### config.mk
export PLATFORM = asap7
export DESIGN_NAME = mult_div_unit_flat
export DESIGN_NICKNAME = d
export VERILOG_FILES = /design/src/rtl/mdu_pkg.sv /design/src/rtl/mult_div_unit_if.sv /design/src/rtl/mdu_div_core.sv /design/src/rtl/mult_div_unit.sv /design/src/flat_wrapper.sv
export SDC_FILE = /design/constraint.sdc
export NUM_CORES = 1
export LEC_CHECK = 0
export CORE_MARGIN = 3
export CORE_UTILIZATION = 36
export CORNER = BC
export DETAILED_ROUTE_END_ITERATION = 8
export DONT_BUFFER_PORTS = 1
export PLACE_DENSITY = 0.58
export SKIP_CTS_REPAIR_TIMING = 1
export SYNTH_ARGS = -nofsm -noshare
export SYNTH_HDL_FRONTEND = slang
export SYNTH_SLANG_ARGS = --single-unit
### constraint.sdc
# times in ps, capacitances in fF
create_clock -name clk -period 570 [get_ports clk]
set_clock_uncertainty 20 [all_clocks]
set_input_delay 28.5 -clock clk [delete_from_list [all_inputs] [get_ports clk]]
set_output_delay 28.5 -clock clk [all_outputs]
set_load 5 [all_outputs]
### src/rtl/mdu_pkg.sv
// Shared types and widths for the sequential multiply/divide unit.
// Holds the FSM state encoding and the magnitude helper used by the divider.
package mdu_pkg;

   localparam int MDU_W     = 32;
   localparam int MDU_ITER  = 32;
   localparam int MDU_CNT_W = 6;

   typedef enum logic [1:0] {
      IDLE,
      MULT,
      DIV,
      FIN
   } mdu_state_e;

   function automatic logic [MDU_W-1:0] mdu_abs(input logic [MDU_W-1:0] v);
      return v[MDU_W-1] ? -v : v;
   endfunction

endpackage

### src/rtl/mult_div_unit_if.sv
// Start handshake, operands and results between control (master) and the mult/div unit (slave).
// Starts are single-cycle pulses; done/div0 are single-cycle completion pulses.
interface mult_div_unit_if;
   import mdu_pkg::*;

   logic             mult_start;
   logic             div_start;
   logic [MDU_W-1:0] a;
   logic [MDU_W-1:0] b;
   logic             busy;
   logic             done;
   logic             div0;
   logic [MDU_W-1:0] hi;
   logic [MDU_W-1:0] lo;

   modport master (
      output mult_start, div_start, a, b,
      input  busy, done, div0, hi, lo
   );

   modport slave (
      input  mult_start, div_start, a, b,
      output busy, done, div0, hi, lo
   );

endinterface

### src/rtl/mdu_div_core.sv
// Restoring signed divider datapath (built only with MDU_DIV_EN): one quotient bit per step,
// results exposed combinationally from the step in flight so the final step can be registered directly.
module mdu_div_core
   import mdu_pkg::*;
(
   input  logic             clk,
   input  logic             reset,
   input  logic             load,
   input  logic             step,
   input  logic [MDU_W-1:0] a,
   input  logic [MDU_W-1:0] b,
   output logic [MDU_W-1:0] quo_res,
   output logic [MDU_W-1:0] rem_res
);

   logic [MDU_W-1:0] quo, rem, dvs;
   logic [MDU_W-1:0] quo_nx, rem_nx;
   logic [MDU_W:0]   shifted, trial;
   logic             q_neg, r_neg;

   // Dividend magnitude shifts out of quo's MSB into rem while quotient bits shift in.
   always_comb begin
      shifted = {rem, quo[MDU_W-1]};
      trial   = shifted - {1'b0, dvs};
      if (!trial[MDU_W]) begin
         rem_nx = trial[MDU_W-1:0];
         quo_nx = {quo[MDU_W-2:0], 1'b1};
      end else begin
         rem_nx = shifted[MDU_W-1:0];
         quo_nx = {quo[MDU_W-2:0], 1'b0};
      end
      quo_res = q_neg ? -quo_nx : quo_nx;
      rem_res = r_neg ? -rem_nx : rem_nx;
   end

   always_ff @(posedge clk) begin
      if (reset) begin
         quo   <= '0;
         rem   <= '0;
         dvs   <= '0;
         q_neg <= 1'b0;
         r_neg <= 1'b0;
      end else if (load) begin
         quo   <= mdu_abs(a);
         rem   <= '0;
         dvs   <= mdu_abs(b);
         q_neg <= a[MDU_W-1] ^ b[MDU_W-1];
         r_neg <= a[MDU_W-1];
      end else if (step) begin
         quo   <= quo_nx;
         rem   <= rem_nx;
      end
   end

endmodule

### src/rtl/mult_div_unit.sv
// Sequential signed mult (radix-2 Booth) / div unit: done pulses ITER+1 cycles after accept, starts ignored while busy.
// Divider compiled only with MDU_DIV_EN; otherwise div_start completes immediately with hi/lo unchanged.
module mult_div_unit
   import mdu_pkg::*;
#(
   parameter int ITER = MDU_ITER
)
(
   input logic             clk,
   input logic             reset,
   mult_div_unit_if.slave  bus
);

   mdu_state_e           state, state_nx;
   logic [MDU_CNT_W-1:0] cnt;
   logic                 last;
   logic                 accept_mult, accept_div, accept, div0_set;
   logic [MDU_W:0]       acc, acc_sum;
   logic [MDU_W-1:0]     mplr, mcand;
   logic                 q1;
   logic [MDU_W-1:0]     hi_q, lo_q;
   logic                 div0_q;

   assign last        = (cnt == MDU_CNT_W'(ITER - 1));
   assign accept_mult = (state == IDLE) && bus.mult_start;
   assign accept_div  = (state == IDLE) && bus.div_start && !bus.mult_start;
   assign accept      = accept_mult || accept_div;

`ifdef MDU_DIV_EN
   logic             div_zero;
   logic [MDU_W-1:0] quo_res, rem_res;

   assign div_zero = (bus.b == '0);
   assign div0_set = accept_div && div_zero;

   mdu_div_core u_div (
      .clk     (clk),
      .reset   (reset),
      .load    (accept_div && !div_zero),
      .step    (state == DIV),
      .a       (bus.a),
      .b       (bus.b),
      .quo_res (quo_res),
      .rem_res (rem_res)
   );
`else
   assign div0_set = 1'b0;
`endif

   always_ff @(posedge clk) begin
      if (reset) state <= IDLE;
      else       state <= state_nx;
   end

   always_comb begin
      state_nx = state;
      case (state)
         IDLE: begin
            if (accept_mult) state_nx = MULT;
`ifdef MDU_DIV_EN
            else if (accept_div) state_nx = div_zero ? FIN : DIV;
`else
            else if (accept_div) state_nx = FIN;
`endif
         end
         MULT:    if (last) state_nx = FIN;
         DIV:     if (last) state_nx = FIN;
         FIN:     state_nx = IDLE;
         default: state_nx = IDLE;
      endcase
   end

   // Booth recoding on {multiplier LSB, q-1}; acc is one bit wider so -(-2^31) cannot overflow.
   always_comb begin
      acc_sum = acc;
      case ({mplr[0], q1})
         2'b01:   acc_sum = acc + {mcand[MDU_W-1], mcand};
         2'b10:   acc_sum = acc - {mcand[MDU_W-1], mcand};
         default: acc_sum = acc;
      endcase
   end

   always_ff @(posedge clk) begin
      if (reset) begin
         cnt    <= '0;
         acc    <= '0;
         mplr   <= '0;
         mcand  <= '0;
         q1     <= 1'b0;
         hi_q   <= '0;
         lo_q   <= '0;
         div0_q <= 1'b0;
      end else begin
         case (state)
            IDLE: begin
               if (accept) begin
                  cnt    <= '0;
                  acc    <= '0;
                  mcand  <= bus.a;
                  mplr   <= bus.b;
                  q1     <= 1'b0;
                  div0_q <= div0_set;
               end
            end
            MULT: begin
               cnt  <= cnt + MDU_CNT_W'(1);
               acc  <= {acc_sum[MDU_W], acc_sum[MDU_W:1]};
               mplr <= {acc_sum[0], mplr[MDU_W-1:1]};
               q1   <= mplr[0];
               if (last) begin
                  hi_q <= acc_sum[MDU_W:1];
                  lo_q <= {acc_sum[0], mplr[MDU_W-1:1]};
               end
            end
            DIV: begin
               cnt <= cnt + MDU_CNT_W'(1);
`ifdef MDU_DIV_EN
               if (last) begin
                  hi_q <= rem_res;
                  lo_q <= quo_res;
               end
`endif
            end
            default: ;
         endcase
      end
   end

   assign bus.busy = (state != IDLE);
   assign bus.done = (state == FIN);
   assign bus.div0 = (state == FIN) && div0_q;
   assign bus.hi   = hi_q;
   assign bus.lo   = lo_q;

endmodule

### src/flat_wrapper.sv
// flat-port wrapper written by rule: the top's interface ports become plain ports
module mult_div_unit_flat import mdu_pkg::*;
#(
   parameter int ITER = MDU_ITER
)
  (clk, reset, bus_mult_start, bus_div_start, bus_a, bus_b, bus_busy, bus_done, bus_div0, bus_hi, bus_lo);
  mult_div_unit_if bus_i ();
  input logic clk;
  input logic reset;
  input wire logic [$bits(bus_i.mult_start)-1:0] bus_mult_start;
  input wire logic [$bits(bus_i.div_start)-1:0] bus_div_start;
  input wire logic [$bits(bus_i.a)-1:0] bus_a;
  input wire logic [$bits(bus_i.b)-1:0] bus_b;
  output wire logic [$bits(bus_i.busy)-1:0] bus_busy;
  output wire logic [$bits(bus_i.done)-1:0] bus_done;
  output wire logic [$bits(bus_i.div0)-1:0] bus_div0;
  output wire logic [$bits(bus_i.hi)-1:0] bus_hi;
  output wire logic [$bits(bus_i.lo)-1:0] bus_lo;
  assign bus_i.mult_start = bus_mult_start;
  assign bus_i.div_start = bus_div_start;
  assign bus_i.a = bus_a;
  assign bus_i.b = bus_b;
  assign bus_busy = bus_i.busy;
  assign bus_done = bus_i.done;
  assign bus_div0 = bus_i.div0;
  assign bus_hi = bus_i.hi;
  assign bus_lo = bus_i.lo;
  mult_div_unit #(.ITER(ITER)) u_core (.clk(clk), .reset(reset), .bus(bus_i));
endmodule
==> key figures, run 1 <==
Status
  • Status: finished, violations left
  • Failing checks: hold timing

Synthesis
  • Post-synth top area share: 0.288
  • Ys async rst share: 0
  • Flops & latches, synth: 169
  • Count leader, synth: DFFHQNx1
  • Mean Syn Cell Area: 0.126 um2
  • Syn. warnings: 1
  • Syn nets: 1426
  • Top_reg_cell synth: DFFHQNx1
  • Synth cell types: 46
  • Compound-cell area share of the yosys netlist: 0.285
  • Commonest cells in the netlist: DFFHQNx1 (169), NAND2x1 (154), OA211x2 (134)
  • Adder-cell share of the synthesized area: 0.0173
  • Post-synthesis sequential area ratio: 0.288
  • Largest family of logic cells by synthesized area: compound AO/OA/AOI/OAI gates
  • Simple-gate portion of the synthesized area: 0.244
  • Top post-synthesis cells by area: DFFHQNx1 (29%), OA211x2 (9.1%), NAND2x1 (7.9%)
  • Post-synthesis xor/xnor area fraction: 0.0862
  • Gate Count Post-Synth: 1357
  • Yosys top cell by area: DFFHQNx1
  • Cell Area, Synth: 171 um2

Pwr
  • Peak VDD IR: 6440 uV
  • Switching power: 0.639 mW
  • Logic gate share of total power: 0.392
  • Pwr Density: 9280 nW/um2
  • Sw Share: 0.347
  • Leakage: 132 nW
  • Reg power frac: 0.303
  • Int Power: 1.20 mW
  • Clock power share: 0.305

Clocking
  • Worst-Skew Late Latency: 70 ps
  • Clock buffer count from CTS: 17
  • Clock H-tree levels: 4
  • Clock transition at the registers of the reported paths: 12 ps
  • Clk sinks: 169
  • Longest Clk Path Bufs: 2
  • Root Buffer: BUFx8
  • Clock tree from TritonCTS: done

Critical path
  • Worst Path Class, Setup: reg2reg
  • Crit path capture type: register
  • Worst R2R Setup Slack: 95 ps
  • FF-to-FF End: u_core.bus.hi[31]$_SDFFE_PP0P_
  • Slowest cell on crit path: DFFHQNx1
  • CP bufs+invs: 1
  • Crit path max-delay family: simple AND/OR/NAND/NOR gates
  • Critical path fanouts, max: 20
  • Reg-to-reg startpoint: u_core.mcand[2]$_SDFFE_PP0P_
  • CP Launch Type: register
  • WP data required: 605 ps
  • Crit-path cells: AND5x2, AND5x2, AO32x1, XOR2x2, XNOR2x2, OR4x1, OA221x2, AND3x1, OA21x2, OR4x1, AO211x2, INVx1, AO221x2
  • CP max stage delay: 65 ps
  • R2R depth: 13
  • Arr. time, crit path: 511 ps
  • Logic depth of the worst path, buffers included: 13

Floorplan
  • Site Rows: 79
  • Die Span Y: 27.8 um
  • Die X-Extent: 27.8 um
  • Initial core utilization: 0.369
  • I/O pin cnt: 135
  • CORE AREA: 464 um2
  • Full die area: 773 um2

Global routing
  • M4 usage: 0.0322
  • M2 usage: 0.161
  • Global-route wire length before repair: 6100 um
  • GR Util M3: 0.103
  • Grt total ovfl: 0
  • Largest net degree at the start of global routing: 77
  • Global Route Usage Sum: 0.0631
  • Busiest grt layer: M2
  • Vias in the first global route: 10300

STA
  • Final min period: 475 ps
  • Setup_tns: 0 ps
  • Final Hold Slack: -19.6 ps
  • Final-report max-slew violation count: 0
  • Final Setup Violations: 0
  • Worst-Margin Slew: 262 ps
  • Hold violation total from the final report: 1
  • Fmax: 2100 MHz
  • Final Cycle Share: 0.834
  • Relative slew slack: 0.181
  • RSZ-0062 raised after global routing: no

Cells and area
  • Layout cell share with drive strength beyond 1: 0.492
  • Multi-input logic area: 109 um2
  • # fillers: 2278
  • Synth-to-Final Area Change: 16.0%
  • Final Util: 0.428
  • Register Area: 49.3 um2
  • Fin nets: 1634
  • # diodes: 0

Placed design
  • DP HPWL: 3060 um
  • GP Congestion: 0.564
  • Buffers on Ports: 0

Drt
  • 1st-pass router iterations: 5
  • Post-route antenna net violation count: 0
  • Remaining DRCs: 0
  • Routed wire per std cell: 2.49 um
  • Vias per cell: 7.70
  • Iteration-0 DRC count of the detailed router: 252
  • Routed vias: 13400
  • Final WL: 4330 um

Hold path
  • Hold Crit Endpoint: u_core.mcand[1]$_SDFFE_PP0P_
  • Worst Hold Path Cells: 3
  • Hold_sp: bus_a[1]
  • Type of the most critical hold path: in2reg

Flow run
  • Max Cap Violations: 0
-- layout make-up --
type | count | share of cell area
multi-input cells | 960 | 0.546
clock inverters | 13 | 0.0161
flip-flops and latches | 169 | 0.248
clock buffers | 19 | 0.0291
inverters | 117 | 0.0258
well taps | 158 | 0.0232
repair buffers | 299 | 0.111
tie cells | 1 | 0.000220
-- layout by cell type, fill, tap and decap left out, types with 51 or more instances in the layout --
master / n
BUFx2: 289
DFFHQNx1: 169
NAND2x1: 153
OA211x2: 134
INVx1: 116
AND2x2: 77
XNOR2x2: 62
AO21x1: 58
OA21x2: 51
-- worst max path at each step --
| stage | slack, ps | from | endpoint |
|---|---|---|---|
| 2_1_floorplan | 107 | u_core.mplr[0]$_SDFFE_PP0P_ | u_core.bus.hi[25]$_SDFFE_PP0P_ |
| 3_3_place_gp | 96 | u_core.mcand[2]$_SDFFE_PP0P_ | u_core.bus.hi[31]$_SDFFE_PP0P_ |
| 3_5_place_dp | 92 | u_core.mcand[2]$_SDFFE_PP0P_ | u_core.bus.hi[31]$_SDFFE_PP0P_ |
| 4_1_cts | 89 | u_core.mcand[2]$_SDFFE_PP0P_ | u_core.bus.hi[31]$_SDFFE_PP0P_ |
| 5_1_grt | 85 | u_core.mplr[0]$_SDFFE_PP0P_ | u_core.bus.hi[25]$_SDFFE_PP0P_ |
| 6_report | 95 | u_core.mcand[2]$_SDFFE_PP0P_ | u_core.bus.hi[31]$_SDFFE_PP0P_ |
-- registers in the layout, summed over array words and instances, names as in the netlist --
register / flops
u_core.state: 2
u_core.bus.hi: 32
u_core.bus.lo: 32
u_core.mcand: 32
u_core.q1: 1
u_core.acc: 32
u_core.cnt: 6
u_core.mplr: 32
-- power by group through the flow --
stage | combinational [mW] | clock [mW] | sequential [mW]
2_1_floorplan | 0.613 | 0 | 0.544
3_3_place_gp | 0.627 | 0 | 0.571
3_5_place_dp | 0.629 | 0 | 0.571
4_1_cts | 0.631 | 0.568 | 0.558
5_1_grt | 0.752 | 0.584 | 0.561
6_report | 0.723 | 0.562 | 0.558
-- metal layers --
layer	wire length, um	up-vias
M1	-	5209
M2	1910	7400
M3	1850	678
M4	476	74
M5	95	0
M6	0	0
M7	0	-
-- per-stage QoR --
step	area (um2)	instances	hold slack, ps	worst slack (ps)	total power [mW]
global placement	168	1414	12.9	96.0	1.20
CTS	177	1446	-54.7	88.9	1.76
detailed placement	168	1414	12.9	92.2	1.20
floorplan	171	1357	19.6	107	1.16
finish	199	1736	-19.6	94.6	1.84
global route	199	1736	-23.1	84.5	1.90
-- cells by family (layout without fill, tap and decap cells) --
logic type                 after synthesis  in the layout
buffers and inverters                  227            448
xor gates and xnor gates                92             92
adders and majority gates               22             22
other                                    1              1
and+or+nand+nor                        452            452
AOI/OAI and AO/OA                      394            394
DFF                                    169            169
-- worst reg2reg max path, delay by kind of cell (launching register included) --
| family | cells | stage delay [ps] |
|---|---|---|
| compound gates | 5 | 127 |
| flops | 1 | 65 |
| buf+inv | 1 | 8 |
| simple gates | 5 | 186 |
| xor+xnor | 2 | 63 |
(Power assumes the default switching activity.)
==> run 2: changes to the inputs <==
Settings changed: PLACE_DENSITY 0.58 to 0.59.
Clock period 570 ps to 420 ps, I/O delays scaled along.
==> key figures, run 2 (synthesis gave the netlist of run 1 again) <==
Placed design
  • Cells after DPL: 1488 (+5.2%)
  • Buffers on Ports: 0 (unchanged)
  • Instance area after placement: 175 um2 (+4.0%)
  • GP Congestion: 0.570 (+1.0%)
  • DP HPWL: 3140 um (+2.5%)

Pwr
  • Reg power frac: 0.285 (-0.018)
  • Int Power: 1.69 mW (+41%)
  • Leakage: 141 nW (+7.0%)
  • Sw Share: 0.340 (-0.00681)
  • Logic gate share of total power: 0.421 (+0.029)
  • Switching power: 0.872 mW (+36%)
  • Clock power share: 0.294 (-0.011)
  • Peak VDD IR: 9170 uV (+42%)
  • Pwr Density: 12400 nW/um2 (+34%)

Critical path
  • WP data required: 456 ps (-150 ps)
  • Arr. time, crit path: 468 ps (-42 ps)
  • Slowest cell on crit path: DFFHQNx2
  • Worst Path Class, Setup: reg2reg
  • CP Launch Type: register
  • Crit path max-delay family: compound AO/OA/AOI/OAI gates
  • Crit-path cells: AO21x1, XNOR2x2, FAx1, OR2x2, AO221x1, OA211x2, AO222x2, OA31x2, AO21x1, AO21x1, AO21x2, OAI21x1, XOR2x2, OR3x1, AO21x1, OA211x2
  • Most frequent CP cell: AO21x1
  • CP max stage delay: 49 ps (-16 ps)
  • Critical path fanouts, max: 5 (-75%)
  • CP bufs+invs: 0 (-1)
  • Crit path capture type: register

Floorplan
  • Initial core utilization: 0.369 (unchanged)
  • Full die area: 773 um2 (unchanged)
  • I/O pin cnt: 135 (unchanged)
  • Site Rows: 79 (unchanged)
  • Die Span Y: 27.8 um (unchanged)
  • Die X-Extent: 27.8 um (unchanged)
  • CORE AREA: 464 um2 (unchanged)

Global routing
  • Global-route wire length before repair: 6130 um (+0.43%)
  • Largest net degree at the start of global routing: 75 (-2.6%)
  • Global Route Usage Sum: 0.0632 (+0.000124)
  • Grt total ovfl: 0 (unchanged)
  • Vias in the first global route: 10600 (+3.7%)

Cells and area
  • Leading cell type in the layout, fill and taps excluded: BUFx2
  • # fillers: 2249 (-1.3%)
  • # diodes: 0 (unchanged)
  • Synth-to-Final Area Change: 20.9%
  • Fin nets: 1729 (+5.8%)
  • Commonest non-fill, non-tap cells in the layout: BUFx2 (305), DFFHQNx1 (168), NAND2x1 (153)
  • Multi-input logic area: 109 um2 (about the same)
  • Register Area: 49.3 um2 (about the same)
  • Design area: 207 um2 (+4.2%)
  • Layout cell share with drive strength beyond 1: 0.523 (+0.0306)
  • Final Util: 0.446 (+0.0181)
  • Finished Layout Cells: 1831 (+5.5%)

STA
  • Final Hold Slack: -31.5 ps (-11.9 ps)
  • Setup_tns: -78.2 ps (-78.2 ps)
  • Worst Slack Setup Final: -12.5 ps (-107 ps)
  • Final min period: 432 ps (-42.9 ps)
  • Final Cycle Share: 1.03 (+0.196)
  • Final-report max-slew violation count: 0 (unchanged)
  • Worst-Margin Slew: 162 ps (-100 ps)
  • RSZ-0062 raised after global routing: yes
  • Relative slew slack: 0.493 (+0.313)
  • Fmax: 2310 MHz (+9.9%)
  • Final Setup Violations: 16 (+16)
  • Hold violation total from the final report: 5 (+4)

Drt
  • 1st-pass router iterations: 4 (-1)
  • Routed wire per std cell: 2.41 um (-3.5%)
  • Routed vias: 13700 (+2.5%)
  • Post-route antenna net violation count: 0 (unchanged)
  • Final WL: 4410 um (+1.8%)
  • Iteration-0 DRC count of the detailed router: 277 (+9.9%)
  • Vias per cell: 7.48 (-2.9%)
  • Remaining DRCs: 0 (unchanged)

Clocking
  • Clock transition at the registers of the reported paths: 12 ps (about the same)
  • Clock buffer count from CTS: 17 (unchanged)
  • Clock H-tree levels: 4 (unchanged)
  • Clock tree from TritonCTS: done
  • Longest Clk Path Bufs: 2 (unchanged)
  • Root Buffer: BUFx8
  • Clk sinks: 169 (unchanged)
  • Worst-Skew Late Latency: 69 ps (about the same)

Flow run
  • Max Cap Violations: 0 (unchanged)

Hold path
  • Type of the most critical hold path: in2reg

Status
  • Failing checks: hold timing, setup timing
  • Status: finished, violations left
[run 2: cell count changes in the layout (fill, tap and decap cells not counted), sizes merged]
cell | previous run | this run
BUF | 318 | 415
CKINVDC | 8 | 7
INV | 122 | 121
[run 2: cell type report]
class	instances	area share
clock buffer	21	0.0288
clock inverter	11	0.0137
inverter	117	0.0249
multi-input combinational	960	0.524
sequential	169	0.238
tap	158	0.0222
tie	1	0.000211
timing repair buffer	394	0.148
[run 2: path summary, 6_finish.rpt]
kind	start	endpoint	slack (ps)	cells after the start
max	u_core.mcand[0]$_SDFFE_PP0P_	u_core.bus.hi[19]$_SDFFE_PP0P_	-12	16
min reg2reg	u_core.bus.hi[25]$_SDFFE_PP0P_	u_core.bus.hi[25]$_SDFFE_PP0P_	27	2
max reg2reg	u_core.mcand[0]$_SDFFE_PP0P_	u_core.bus.hi[19]$_SDFFE_PP0P_	-12	16
min	bus_a[11]	u_core.mcand[11]$_SDFFE_PP0P_	-32	3
[run 2: worst min-delay path: cells and delay by family]
kind | cells | cell delay (ps)
compound gates | 1 | 21
buf+inv | 2 | 24
[run 2: power groups by stage]
stage	registers, mW	clock network [mW]	logic [mW]
2_1_floorplan	0.738	0	0.834
3_3_place_gp	0.750	0	0.933
3_5_place_dp	0.750	0	0.937
4_1_cts	0.732	0.761	0.940
5_1_grt	0.735	0.783	1.13
6_report	0.732	0.753	1.08
[run 2: metal layers]
| metal | up-vias | routed length, um | global-route usage |
|---|---|---|---|
| M1 | 5399 | - | - |
| M4 | 80 | 478 | 0.0349 |
| M3 | 642 | 1910 | 0.105 |
| M7 | - | 0 | 0 |
| M6 | 0 | 0 | 0 |
| M2 | 7567 | 1930 | 0.158 |
| M5 | 2 | 90 | 0.0134 |
[run 2: metrics by stage]
step | setup WS (ps) | power (mW)
2_1_floorplan | -21.5 | 1.57
3_3_place_gp | -4.54 | 1.68
3_5_place_dp | -9.22 | 1.69
4_1_cts | -10.3 | 2.43
5_1_grt | -20.2 | 2.64
6_report | -12.5 | 2.57
==> run 3: changes to the inputs <==
Settings changed: ABC_AREA from default to 1, PLACE_DENSITY 0.59 to 0.58.
Clock period 420 ps to 550 ps, I/O delays scaled along.
==> key figures, run 3 <==
Status
  • Status: finished clean

Critical path
  • Slowest cell on crit path: BUFx3
  • WP data required: 587 ps (+131 ps)
  • R2R depth: 19 (+3)
  • Crit-path cells: INVx2, NAND2x2, BUFx3, NAND2x1, XOR2x2, FAx1, INVx1, OAI21x1, AOI21x1, AOI21x1, OAI21x1, NAND3x1, NAND2x1, AOI21x1, XOR2x1, AND2x2, OAI21x1, AOI21x1, BUFx2
  • Crit path max-delay family: compound AO/OA/AOI/OAI gates
  • CP bufs+invs: 4 (+4)
  • Most frequent CP cell: AOI21x1
  • Arr. time, crit path: 462 ps (-7 ps)
  • CP max stage delay: 45 ps (-4 ps)
  • Worst Setup EP: u_core.acc[23]$_SDFFE_PP0P_
  • CP Launch Type: register
  • Crit path capture type: register
  • Critical path fanouts, max: 32 (+27)
  • Critical path origin: u_core.mplr[0]$_SDFFE_PP0P_
  • FF-to-FF End: u_core.acc[23]$_SDFFE_PP0P_
  • Worst R2R Setup Slack: 125 ps (+138 ps)
  • Reg-to-reg startpoint: u_core.mplr[0]$_SDFFE_PP0P_
  • Worst Path Class, Setup: reg2reg
  • Logic depth of the worst path, buffers included: 19 (+3)

Pwr
  • Leakage: 143 nW (+1.7%)
  • Pwr Density: 9680 nW/um2 (-22%)
  • Pwr Total: 2.11 mW (-18%)
  • Peak VDD IR: 2910 uV (-68%)

Synthesis
  • Synth cell types: 34 (-26%)
  • Simple-gate portion of the synthesized area: 0.255 (+0.0116)
  • Count leader, synth: INVx1
  • Cell Area, Synth: 189 um2 (+10%)
  • Top post-synthesis cells by area: DFFHQNx1 (26%), OA21x2 (13%), AOI21x1 (8.2%)
  • Mean Syn Cell Area: 0.113 um2 (-11%)
  • Ys async rst share: 0 (unchanged)
  • Top_reg_cell synth: DFFHQNx1
  • Post-synthesis xor/xnor area fraction: 0.0446 (-0.0417)
  • Commonest cells in the netlist: INVx1 (262), OA21x2 (242), DFFHQNx1 (169)
  • Compound-cell area share of the yosys netlist: 0.338 (+0.0524)
  • Largest family of logic cells by synthesized area: compound AO/OA/AOI/OAI gates
  • Syn nets: 1741 (+22%)
  • Post-synth top area share: 0.261 (-0.0267)
  • Adder-cell share of the synthesized area: 0.00317 (-0.0141)
  • Gate Count Post-Synth: 1672 (+23%)
  • Flops & latches, synth: 169 (unchanged)
  • Post-synthesis sequential area ratio: 0.261 (-0.0267)
  • Syn. warnings: 1 (unchanged)
  • Yosys top cell by area: DFFHQNx1

Drt
  • Vias per cell: 6.93 (-7.3%)
  • Routed wire per std cell: 2.32 um (-3.8%)
  • M3 Wirelength: 2100 um (+9.7%)
  • Final WL: 4850 um (+10%)
  • Routed vias: 14500 (+6.1%)
  • WL M4: 529 um (+11%)
  • Remaining DRCs: 0 (unchanged)
  • Iteration-0 DRC count of the detailed router: 253 (-8.7%)
  • WL M2: 2130 um (+10%)
  • 1st-pass router iterations: 4 (unchanged)
  • Post-route antenna net violation count: 0 (unchanged)

Clocking
  • Worst-Skew Late Latency: 64 ps (-5 ps)
  • Clock transition at the registers of the reported paths: 11 ps (about the same)
  • Root Buffer: BUFx8
  • Clock H-tree levels: 4 (unchanged)
  • Clock tree from TritonCTS: done
  • Longest Clk Path Bufs: 2 (unchanged)
  • Clk sinks: 169 (unchanged)
  • Clock buffer count from CTS: 17 (unchanged)

Flow run
  • Max Cap Violations: 0 (unchanged)

STA
  • RSZ-0062 raised after global routing: no
  • Setup_tns: 0 ps (+78.2 ps)
  • Final min period: 425 ps (-7.92 ps)
  • Relative slew slack: 0.329 (-0.164)
  • Worst-Margin Slew: 215 ps (+52.4 ps)
  • Final Cycle Share: 0.772 (-0.258)
  • Hold violation total from the final report: 0 (-5)
  • Final-report max-slew violation count: 0 (unchanged)
  • Fmax: 2360 MHz (+1.9%)
  • Final Setup Violations: 0 (-16)

Cells and area
  • Fin nets: 1987 (+15%)
  • # fillers: 2613 (+16%)
  • Commonest non-fill, non-tap cells in the layout: BUFx2 (297), INVx1 (261), OA21x2 (242)
  • Leading cell type in the layout, fill and taps excluded: BUFx2
  • Multi-input logic area: 121 um2 (+12%)
  • Register Area: 49.3 um2 (about the same)
  • Synth-to-Final Area Change: 15.3%
  • # diodes: 0 (unchanged)
  • Layout cell share with drive strength beyond 1: 0.385 (-0.138)
  • Design area: 218 um2 (+5.1%)

Global routing
  • Vias in the first global route: 11700 (+10%)
  • Largest net degree at the start of global routing: 74 (-1.3%)
  • Global-route wire length before repair: 6930 um (+13%)
  • Grt total ovfl: 0 (unchanged)
  • Global Route Usage Sum: 0.0673 (+0.00412)

Floorplan
  • Initial core utilization: 0.369 (about the same)
  • Site Rows: 83 (+5.1%)
  • I/O pin cnt: 135 (unchanged)
  • Die Span Y: 28.9 um (+3.9%)
  • Die X-Extent: 28.9 um (+3.9%)
  • Full die area: 835 um2 (+8.0%)
  • CORE AREA: 512 um2 (+10%)

Placed design
  • GP Congestion: 0.573 (+0.60%)
  • DP HPWL: 3710 um (+18%)
  • Buffers on Ports: 0 (unchanged)
  • Instance area after placement: 188 um2 (+7.5%)

Hold path
  • Type of the most critical hold path: in2reg
[run 3: changes by cell type in the layout (fill, tap and decap cells not counted), moves of 58 or more]
| cell | delta |
|---|---|
| XNOR2x2 | -58 |
| BUFx3 | -67 |
| INVx1 | +146 |
| OAI21x1 | +107 |
| OA21x2 | +191 |
| NOR2x1 | +116 |
| AOI21x1 | +120 |
| OA211x2 | -129 |
[run 3: area by class of cell]
cell class / instances / area share
tap: 166 / 0.0222
inverter: 269 / 0.0547
multi-input combinational: 1150 / 0.556
timing repair buffer: 310 / 0.105
tie: 1 / 0.000201
clock buffer: 25 / 0.0319
sequential: 169 / 0.226
clock inverter: 5 / 0.00348
[run 3: worst min path at each step]
stage                                          endpoint      startpoint  slack (ps)  cells past startpoint
after floorplan            u_core.mcand[2]$_SDFFE_PP0P_        bus_a[2]          13                      1
final                      u_core.state[0]$_SDFFE_PP0P_  bus_mult_start         0.7                      5
after global routing       u_core.state[1]$_SDFFE_PP0P_  bus_mult_start           1                      6
after detailed placement   u_core.state[0]$_SDFFE_PP0P_           reset          13                      1
after global placement    u_core.mcand[15]$_SDFFE_PP0P_       bus_a[15]          13                      1
after CTS                  u_core.mcand[2]$_SDFFE_PP0P_        bus_a[2]         -60                      1
[run 3: cell families after synthesis]
group                    after synthesis
flip-flops                           169
XOR/XNOR                              52
AO/OA/AOI/OAI                        600
AND/OR/NAND/NOR                      494
other                                  1
adder cells (fa/ha/maj)                4
buffers and inverters                352
[run 3: stage by stage]
stage                     utilization  hold slack (ps)  worst slack [ps]  std cells
final                           0.425            0.715               125       2095
after global routing            0.425             1.36               110       2095
after CTS                       0.383            -60.3               136       1799
after detailed placement        0.368             12.9               139       1769
after global placement          0.368             13.3               142       1769
after floorplan                     -             13.1               179       1672
[run 3: power by group]
| group | internal (mW) | switching, mW | leakage, nW |
|---|---|---|---|
| Clock | 0.366 | 0.215 | 7.35 |
| Combinational | 0.403 | 0.555 | 108 |
| Sequential | 0.526 | 0.0416 | 27.6 |
| Total | 1.30 | 0.812 | 143 |
[run 3: worst register-to-register path, delay by kind of cell, from the launching register on]
family,cells,stage delay (ps)
AOI/OAI and AO/OA,7,101
buffers and inverters,4,91
and+or+nand+nor,5,89
xor gates and xnor gates,2,54
DFF,1,41
adders and majority gates,1,22
[run 3: metal layers]
metal / vias up / part of all wire / GRT usage
M3: 634 / 0.43 / 0.114
M5: 2 / 0.021 / 0.0167
M1: 5875 / - / -
M2: 7945 / 0.44 / 0.165
M4: 68 / 0.11 / 0.0358
M6: 0 / 0 / 0
M7: - / 0 / 0
